===== src/rtl/wb_arbiter.sv =====
// Writeback arbiter: pipeline-priority merge of long-latency results onto the RF port.
// Define WB_ARBITER_BYPASS_EN to register an empty-FIFO result straight onto rgf_*.
module wb_arbiter #(
    parameter int FIFO_DEPTH = 2
) (
    input  logic        clk,
    input  logic        rst,
    input  logic        pipe_we,
    input  logic [4:0]  pipe_wn,
    input  logic [31:0] pipe_data,
    input  logic        lu_issue,
    input  logic [4:0]  lu_issue_rd,
    input  logic        lu_valid,
    input  logic [4:0]  lu_rd,
    input  logic [31:0] lu_data,
    output logic        lu_ready,
    input  logic [4:0]  dec_rs1,
    input  logic [4:0]  dec_rs2,
    input  logic [4:0]  dec_rd,
    output logic        hazard,
    output logic [31:0] busy,
    output logic        rgf_we,
    output logic [4:0]  rgf_wn,
    output logic [31:0] rgf_data
);
    localparam int AW = $clog2(FIFO_DEPTH);

    logic [4:0]    fifo_rd_q   [FIFO_DEPTH];
    logic [31:0]   fifo_data_q [FIFO_DEPTH];
    logic [AW-1:0] wptr_q, wptr_d, rptr_q, rptr_d;
    logic [AW:0]   cnt_q, cnt_d;
    logic [31:0]   busy_q, busy_d, clr_mask, set_mask;
    logic          rgf_we_q, rgf_we_d;
    logic [4:0]    rgf_wn_q, rgf_wn_d;
    logic [31:0]   rgf_data_q, rgf_data_d;
    logic          accept, push, pop, bypass, sel_valid;

    assign lu_ready = (cnt_q != (AW+1)'(FIFO_DEPTH)) && !rst;
    assign busy     = busy_q;
    assign rgf_we   = rgf_we_q;
    assign rgf_wn   = rgf_wn_q;
    assign rgf_data = rgf_data_q;

    assign hazard = ((dec_rs1 != 5'd0) && busy_q[dec_rs1])
                  | ((dec_rs2 != 5'd0) && busy_q[dec_rs2])
                  | ((dec_rd  != 5'd0) && busy_q[dec_rd]);

    always_comb begin
        accept = lu_valid && lu_ready;
        pop    = !pipe_we && (cnt_q != '0);
`ifdef WB_ARBITER_BYPASS_EN
        bypass = accept && !pipe_we && (cnt_q == '0);
`else
        bypass = 1'b0;
`endif
        push       = accept && !bypass;
        sel_valid  = 1'b0;
        rgf_wn_d   = '0;
        rgf_data_d = '0;
        clr_mask   = '0;
        set_mask   = '0;
        if (pipe_we) begin
            sel_valid  = 1'b1;
            rgf_wn_d   = pipe_wn;
            rgf_data_d = pipe_data;
        end else if (pop) begin
            sel_valid  = 1'b1;
            rgf_wn_d   = fifo_rd_q[rptr_q];
            rgf_data_d = fifo_data_q[rptr_q];
            clr_mask[fifo_rd_q[rptr_q]] = 1'b1;
        end else if (bypass) begin
            sel_valid  = 1'b1;
            rgf_wn_d   = lu_rd;
            rgf_data_d = lu_data;
            clr_mask[lu_rd] = 1'b1;
        end
        rgf_we_d = sel_valid && (rgf_wn_d != 5'd0);
        if (lu_issue) set_mask[lu_issue_rd] = 1'b1;
        // set applied after clear so a same-cycle reissue keeps the bit
        busy_d = ((busy_q & ~clr_mask) | set_mask) & ~32'd1;
        wptr_d = push ? wptr_q + AW'(1) : wptr_q;
        rptr_d = pop ? rptr_q + AW'(1) : rptr_q;
        cnt_d  = cnt_q;
        if (push && !pop) cnt_d = cnt_q + (AW+1)'(1);
        if (pop && !push) cnt_d = cnt_q - (AW+1)'(1);
    end

    always_ff @(posedge clk or posedge rst) begin
        if (rst) begin
            wptr_q     <= '0;
            rptr_q     <= '0;
            cnt_q      <= '0;
            busy_q     <= '0;
            rgf_we_q   <= 1'b0;
            rgf_wn_q   <= '0;
            rgf_data_q <= '0;
        end else begin
            wptr_q     <= wptr_d;
            rptr_q     <= rptr_d;
            cnt_q      <= cnt_d;
            busy_q     <= busy_d;
            rgf_we_q   <= rgf_we_d;
            rgf_wn_q   <= rgf_wn_d;
            rgf_data_q <= rgf_data_d;
        end
    end

    always_ff @(posedge clk) begin
        if (push) begin
            fifo_rd_q[wptr_q]   <= lu_rd;
            fifo_data_q[wptr_q] <= lu_data;
        end
    end
endmodule

===== config.mk =====
export PLATFORM = asap7
export DESIGN_NAME = wb_arbiter
export DESIGN_NICKNAME = d
export VERILOG_FILES = /design/src/rtl/wb_arbiter.sv
export SDC_FILE = /design/constraint.sdc
export NUM_CORES = 1
export LEC_CHECK = 0
export ABC_AREA = 1
export BUFFER_PORTS_ARGS = -buffer_cell BUFx4_ASAP7_75t_R
export CELL_PAD_IN_SITES_DETAIL_PLACEMENT = 1
export CELL_PAD_IN_SITES_GLOBAL_PLACEMENT = 1
export CORE_AREA = 1 1 18.1 18.3
export CORNER = BC
export CTS_CLUSTER_DIAMETER = 25
export DETAILED_ROUTE_END_ITERATION = 12
export DIE_AREA = 0 0 19.1 19.3
export PLACE_DENSITY_LB_ADDON = 0.1
export SETUP_SLACK_MARGIN = 50.0
export SKIP_LAST_GASP = 1
export SLEW_MARGIN = 20
export SYNTH_ARGS = -nofsm -noshare
export SYNTH_HDL_FRONTEND = slang
export SYNTH_SLANG_ARGS = --single-unit

===== constraint.sdc =====
# times in ps, capacitances in fF
create_clock -name clk -period 470 [get_ports clk]
set_input_delay 47 -clock clk [delete_from_list [all_inputs] [get_ports clk]]
set_output_delay 47 -clock clk [all_outputs]
set_load 1 [all_outputs]

==> metrics.cfg, run 1 <==
[hold_path]
worstHoldStart = lu_data[9]
holdPathStages = 2
holdPathEnd = fifo_data_q[1][9]
hold_class = input port to flip-flop

[yosys]
synthTopCellsByCount = 174 x NOR2x1, 140 x INVx1, 133 x AO21x1
synth_area_leaders = DFFASRHQNx1 24%, DFFHQNx1 19%, NOR2x1 13%
synth-async-reset-ratio = 0.497
synthFlopType = DFFHQNx1
synth_warnings = 1
synth.most_common_cell = NOR2x1
syn_avg_cell_area_um2 = 0.130
ys_ff_latch = 147
ys_seq_area_frac = 0.430
synth.distinct_cells = 33
synth_area_um2 = 114
syn_inst = 883
synth_top_area_share = 0.242
synth_area_leader_cell = DFFASRHQNx1

[worst_setup_path]
r2r_setup_slack_ps = 211
crit_type = input port to output port
r2r-end = busy[11]
worst_ep_required_time_ps = 423
end_kind = output port
ff2ff_path_depth = 7
worst_ep_arrival_time_ps = 246
regToRegStartpoint = cnt_q[1]
crit_fanout = 20
critPathLaunchType = input port

[route]
postRouteAntennaNets = 0
drc = 0
wl_m4_um = 155
wl_m3_mm = 1.43
wl_m2_um = 982
firstDrtPassIters = 4
wl_per_cell_um = 2.12
vias = 8099
vias_per_cell = 6.36
drtIter0Drc = 129
drt-total-wl_mm = 2.70

[die]
initial_utilization = 0.394
pin_count = 171
core_area_um2 = 290
die_w_um = 19.1
die-area_um2 = 369
fp-row-count = 63
die_height_um = 19.3

[cells_and_area]
nets = 1233
stdcell_count = 1273
drive_gt1_frac = 0.272
syn_to_final_growth_pct = 24.0
n_antenna_cell = 0

[global_routing]
grt_pass1_wl_mm = 4.17
grt-ovfl-total = 0
grt_use_total = 0.0906
grt_max_degree = 75
grt_pass1_vias = 8055

[clocking]
postCtsSetupBuffers = 0
numCtsBuffers = 17
postCtsResizedCells = 0
cts_tree = built
clock_sinks = 147
clk_latency_ps = 63
cts.path.max_buffers = 2
cts_hold_buf = 3
cts-root-buf = BUFx4
path_clk_slew_ps = 15
htreeDepth = 4

[placement]
place_inst = 1206
port_buffers = 169
dp_hpwl_mm = 2.06
place.gp.congestion = 0.557

[sta]
worst_pin_slew_ps = 140
slew_viol_final = 0
rsz0062_at_grt = no
finalClockSkew_ps = 4.42
fin_setup_tns_ps = 0
fin_crit_sh = 0.623
setup_viol = 0
final_hold_viol_count = 0
fmax_mhz = 3420
relSlewSlack = 0.563
fin_crit_ps = 293

[outcome]
status = finished, final reports clean

[power]
vdd_ir_drop_max_uv = 4140
pwr_density_cell_nw_per_um2 = 18700
power_leakage_uw = 0.0714

[job]
drv_cap = 0

## routing by layer
layer	GRT usage	vias up
M1	-	3260
M2	0.180	4400
M3	0.201	305
M4	0.0281	132
M5	0.0297	2
M6	0	0
M7	0	-
## logic make-up after synthesis
kind of cell	Yosys count	share of synthesized area
AO/OA/AOI/OAI	310	0.284
XOR/XNOR	5	0.00701
buffers and inverters	195	0.103
flip-flops	147	0.430
other	2	0.000764
AND/OR/NAND/NOR	224	0.175
## cells in the final DEF (no fill, tap or decap), types with 4 or more instances in the layout
cell           n
AND2x2         4
AND3x1        12
AO21x1       133
AO21x2        15
AO22x1        34
AOI211x1       6
AOI21x1       26
BUFx10        16
BUFx2         36
BUFx4        170
DFFASRHQNx1   73
DFFHQNx1      74
INVx1        140
INVx2          4
INVx3          6
NAND2x1       22
NOR2x1       174
OA21x2        31
OAI21x1       63
TIEHIx1       73
XOR2x2         4
## worst max-delay path by stage
stage	end	startpoint	cells past startpoint
after floorplan	fifo_data_q[0][10]	rst	6
after global placement	hazard	dec_rd[0]	10
after detailed placement	hazard	dec_rd[0]	10
after CTS	hazard	dec_rd[0]	10
after global routing	hazard	dec_rd[0]	10
final	hazard	dec_rd[0]	10
## per-stage QoR
step                hold slack (ps)   util  setup WS [ps]  instance area [um^2]  total power [uW]
finish                         2.49  0.489            177                   142              2650
global route                0.00134  0.489            172                   142              2750
CTS                           0.264  0.481            183                   140              2670
detailed placement             48.5  0.461            183                   134              2210
global placement               49.0  0.461            183                   134              2200
floorplan                      45.9      -            243                   118              1930
## registers in the layout, indices dropped and copies added, names as in the netlist, 2 cells and up
signal,count
rgf_wn,5
fifo_data_q,64
busy,31
fifo_rd_q,10
cnt_q,2
rgf_data,32
## where the power goes
| part | internal (uW) | switching (uW) | total [uW] |
|---|---|---|---|
| clock | 251 | 212 | 463 |
| combinational | 622 | 546 | 1170 |
| sequential | 827 | 194 | 1020 |
| total | 1700 | 953 | 2650 |
## worst max-delay path, cell delays in order
cell and delay [ps]:
BUFx4 26, INVx1 57, NOR2x1 18, OAI21x1 12
NOR2x1 11, OAI21x1 11, AOI21x1 11, NOR2x1 11
NAND3x1 8, BUFx4 19
## cell type report
type | count | area [um^2]
fillers | 2013 | 148
flip-flops and latches | 147 | 49.3
clock buffers | 19 | 3.88
tie cells | 74 | 3.24
repair buffers | 209 | 20.4
multi-input cells | 539 | 53.4
inverters | 146 | 6.53
well taps | 126 | 3.67
clock inverters | 13 | 1.65
No activity file was read; power rests on OpenSTA's default activity.
==> run 2, diff against run 1 <==
clock period = 240 ps   (was 470 ps; I/O delays follow)
==> run 2 against run 1 <==
The run now ends with setup timing unresolved. Power increased by 120%. Routed wire length up 11%. Critical path depth down 1. Combinational power increased by 130%. Sequential power increased by 94%.
==> metrics.cfg, run 2 (same netlist as run 1, synthesis figures left out) <==
[global_routing]
grt_max_degree = 74  ; was 75
grt-ovfl-total = 0  ; unchanged
grt_pass1_vias = 8814  ; was 8,055
grt_use_total = 0.0961  ; was 0.0906
grt_pass1_wl_mm = 4.44  ; was 4.17 mm

[cells_and_area]
nets = 1418  ; was 1,233
design_area_um2 = 159  ; was 142 um^2
final_common_cell = BUFx2  ; was NOR2x1
syn_to_final_growth_pct = 39.1  ; was 24.0%
regMostFlops = fifo_data_q  ; unchanged
n_antenna_cell = 0  ; unchanged
final_cell_mix = 176 x BUFx2, 170 x NOR2x1, 165 x BUFx4  ; was 174 x NOR2x1, 170 x BUFx4, 140 x INVx1
drive_gt1_frac = 0.392  ; was 0.272
largest_reg_flops = 64  ; unchanged

[sta]
relSlewSlack = 0.544  ; was 0.563
slew_viol_final = 0  ; unchanged
fin_crit_sh = 1.02
fin_setup_tns_ps = -3.94  ; was 0 ps
worst_pin_slew_ps = 146  ; was 140 ps
rsz0062_at_grt = yes  ; was no
setup_viol = 1  ; was 0
fmax_mhz = 4100
fin_crit_ps = 244
finalClockSkew_ps = 7.11  ; was 4.42 ps
final_hold_viol_count = 0  ; unchanged
layout_setup_ws_ps = -3.94  ; was 177 ps

[power]
fin_total_pwr_uw = 5780  ; was 2650 uW
internal-power_uw = 3820  ; was 1700 uW
switching_share = 0.339  ; was 0.359
power_leakage_uw = 0.0846  ; was 0.0714 uW
seqPwrFrac = 0.343  ; was 0.385
pwr_density_cell_nw_per_um2 = 36300  ; was 18,700 nW/um^2
switchingPower_uw = 1960  ; was 953 uW
pwr-share-comb = 0.466  ; was 0.440
p_clk_frac = 0.191  ; was 0.175
vdd_ir_drop_max_uv = 9490  ; was 4140 uV

[worst_setup_path]
crit_type = flip-flop to output port  ; was input port to output port
end_kind = output port  ; unchanged
worst_ep_required_time_ps = 216  ; was 423 ps
crit_fanout = 3  ; was 20
critPathLaunchType = flip-flop  ; was input port
ff2ff_path_depth = 10  ; was 7
regToRegStartpoint = rptr_q  ; was cnt_q[1]
r2r_setup_slack_ps = 47  ; was 211 ps
r2r-end = busy[24]  ; was busy[11]
worst_ep_arrival_time_ps = 220  ; was 246 ps

[route]
drt-total-wl_mm = 3.00  ; was 2.70 mm
vias_per_cell = 6.14  ; was 6.36
postRouteAntennaNets = 0  ; unchanged
firstDrtPassIters = 3  ; was 4
drtIter0Drc = 174  ; was 129
wl_per_cell_um = 2.06  ; was 2.12 um
drc = 0  ; unchanged
vias = 8950  ; was 8,099

[outcome]
status = finished with violations  ; was finished, final reports clean
violations = setup timing

[clocking]
cts_tree = built  ; unchanged
cts.path.max_buffers = 2  ; unchanged
clock_sinks = 147  ; unchanged
path_clk_slew_ps = 13  ; was 15 ps
clk_latency_ps = 64  ; was 63 ps
cts-root-buf = BUFx4  ; unchanged
htreeDepth = 4  ; unchanged
numCtsBuffers = 17  ; unchanged

[die]
die-area_um2 = 369  ; unchanged
pin_count = 171  ; unchanged
die_w_um = 19.1  ; unchanged
core_area_um2 = 290  ; unchanged
fp-row-count = 63  ; unchanged
initial_utilization = 0.394  ; unchanged
die_height_um = 19.3  ; unchanged

[hold_path]
holdPathEnd = fifo_data_q[1][8]  ; was fifo_data_q[1][9]
hold_class = input port to flip-flop  ; unchanged
holdPathStages = 4  ; was 2
worstHoldStart = lu_data[8]  ; was lu_data[9]

[placement]
placed_area_um2 = 135  ; was 134 um^2
place.gp.congestion = 0.581  ; was 0.557
place_ws_ps = 30.0  ; was 183 ps
dp_hpwl_mm = 2.10  ; was 2.06 mm
port_buffers = 169  ; unchanged

[job]
drv_cap = 0  ; unchanged

==> run 2: cell count changes in the layout (fill, tap and decap cells not counted), sizes merged <==
cell	previous run	this run
BUF	228	424
INV	157	148
CKINVDC	2	0
==> run 2: power groups by stage <==
stage / combinational [uW] / sequential, uW / clock (uW)
3_5_place_dp: 2300 / 2040 / 0
3_3_place_gp: 2290 / 2040 / 0
6_report: 2700 / 1980 / 1100
2_1_floorplan: 1800 / 1980 / 0
4_1_cts: 2540 / 1980 / 1120
5_1_grt: 2830 / 2010 / 1140
==> run 2: how the worst max path moves through the flow <==
stage | start | slack, ps | cells after the start | end
3_5_place_dp | dec_rd[0] | 30 | 11 | hazard
2_1_floorplan | rst | 51 | 6 | fifo_data_q[0][10]
3_3_place_gp | dec_rd[0] | 31 | 11 | hazard
4_1_cts | busy[28] | -3 | 9 | hazard
6_report | busy[28] | -4 | 9 | hazard
5_1_grt | busy[28] | -13 | 9 | hazard
==> run 2: per-stage QoR <==
| stage | cells | util | hold slack, ps |
|---|---|---|---|
| floorplan | 955 | - | 27.4 |
| global placement | 1219 | 0.466 | 44.4 |
| detailed placement | 1219 | 0.466 | 44.6 |
| CTS | 1424 | 0.535 | 0.305 |
| global route | 1458 | 0.548 | -0.289 |
| finish | 1458 | 0.548 | 3.09 |
==> run 2: worst max-delay path, cell delays in order, from the launching register on <==
cell and delay, ps:
DFFASRHQNx1 48, BUFx3 19, NOR2x1 9, OAI21x1 9, AOI21x1 12, OAI21x1 9
AOI21x1 10, NOR2x1 11, NAND3x1 13, BUFx4f 14
==> run 2: per-layer routing <==
metal  vias to the layer above  routed length (um)  track usage
M7                           -                   0            0
M6                           0                   0            0
M5                           0                 124       0.0315
M4                         122                 160       0.0267
M3                         356                1640        0.219
M2                        4842                1080        0.187
M1                        3630                   -            -
==> run 2: layout make-up <==
type / count / area (um^2)
Inverter: 146 / 6.71
Tie cell: 74 / 3.24
Tap cell: 126 / 3.67
Multi-Input combinational cell: 539 / 54.4
Clock buffer: 30 / 6.33
Fill cell: 2129 / 131
Sequential cell: 147 / 49.3
Clock inverter: 2 / 0.146
Timing Repair Buffer: 394 / 35.4
==> run 2: repair_timing <==
action                                  4_1_cts  5_1_grt
setup buffers                                20       11
resized for setup                            12       32
pin swaps                                    13       15
gates cloned                                  0        1
endpoints found under the setup margin       65       73
hold buffers                                153       22
endpoints found under the hold margin       160       35
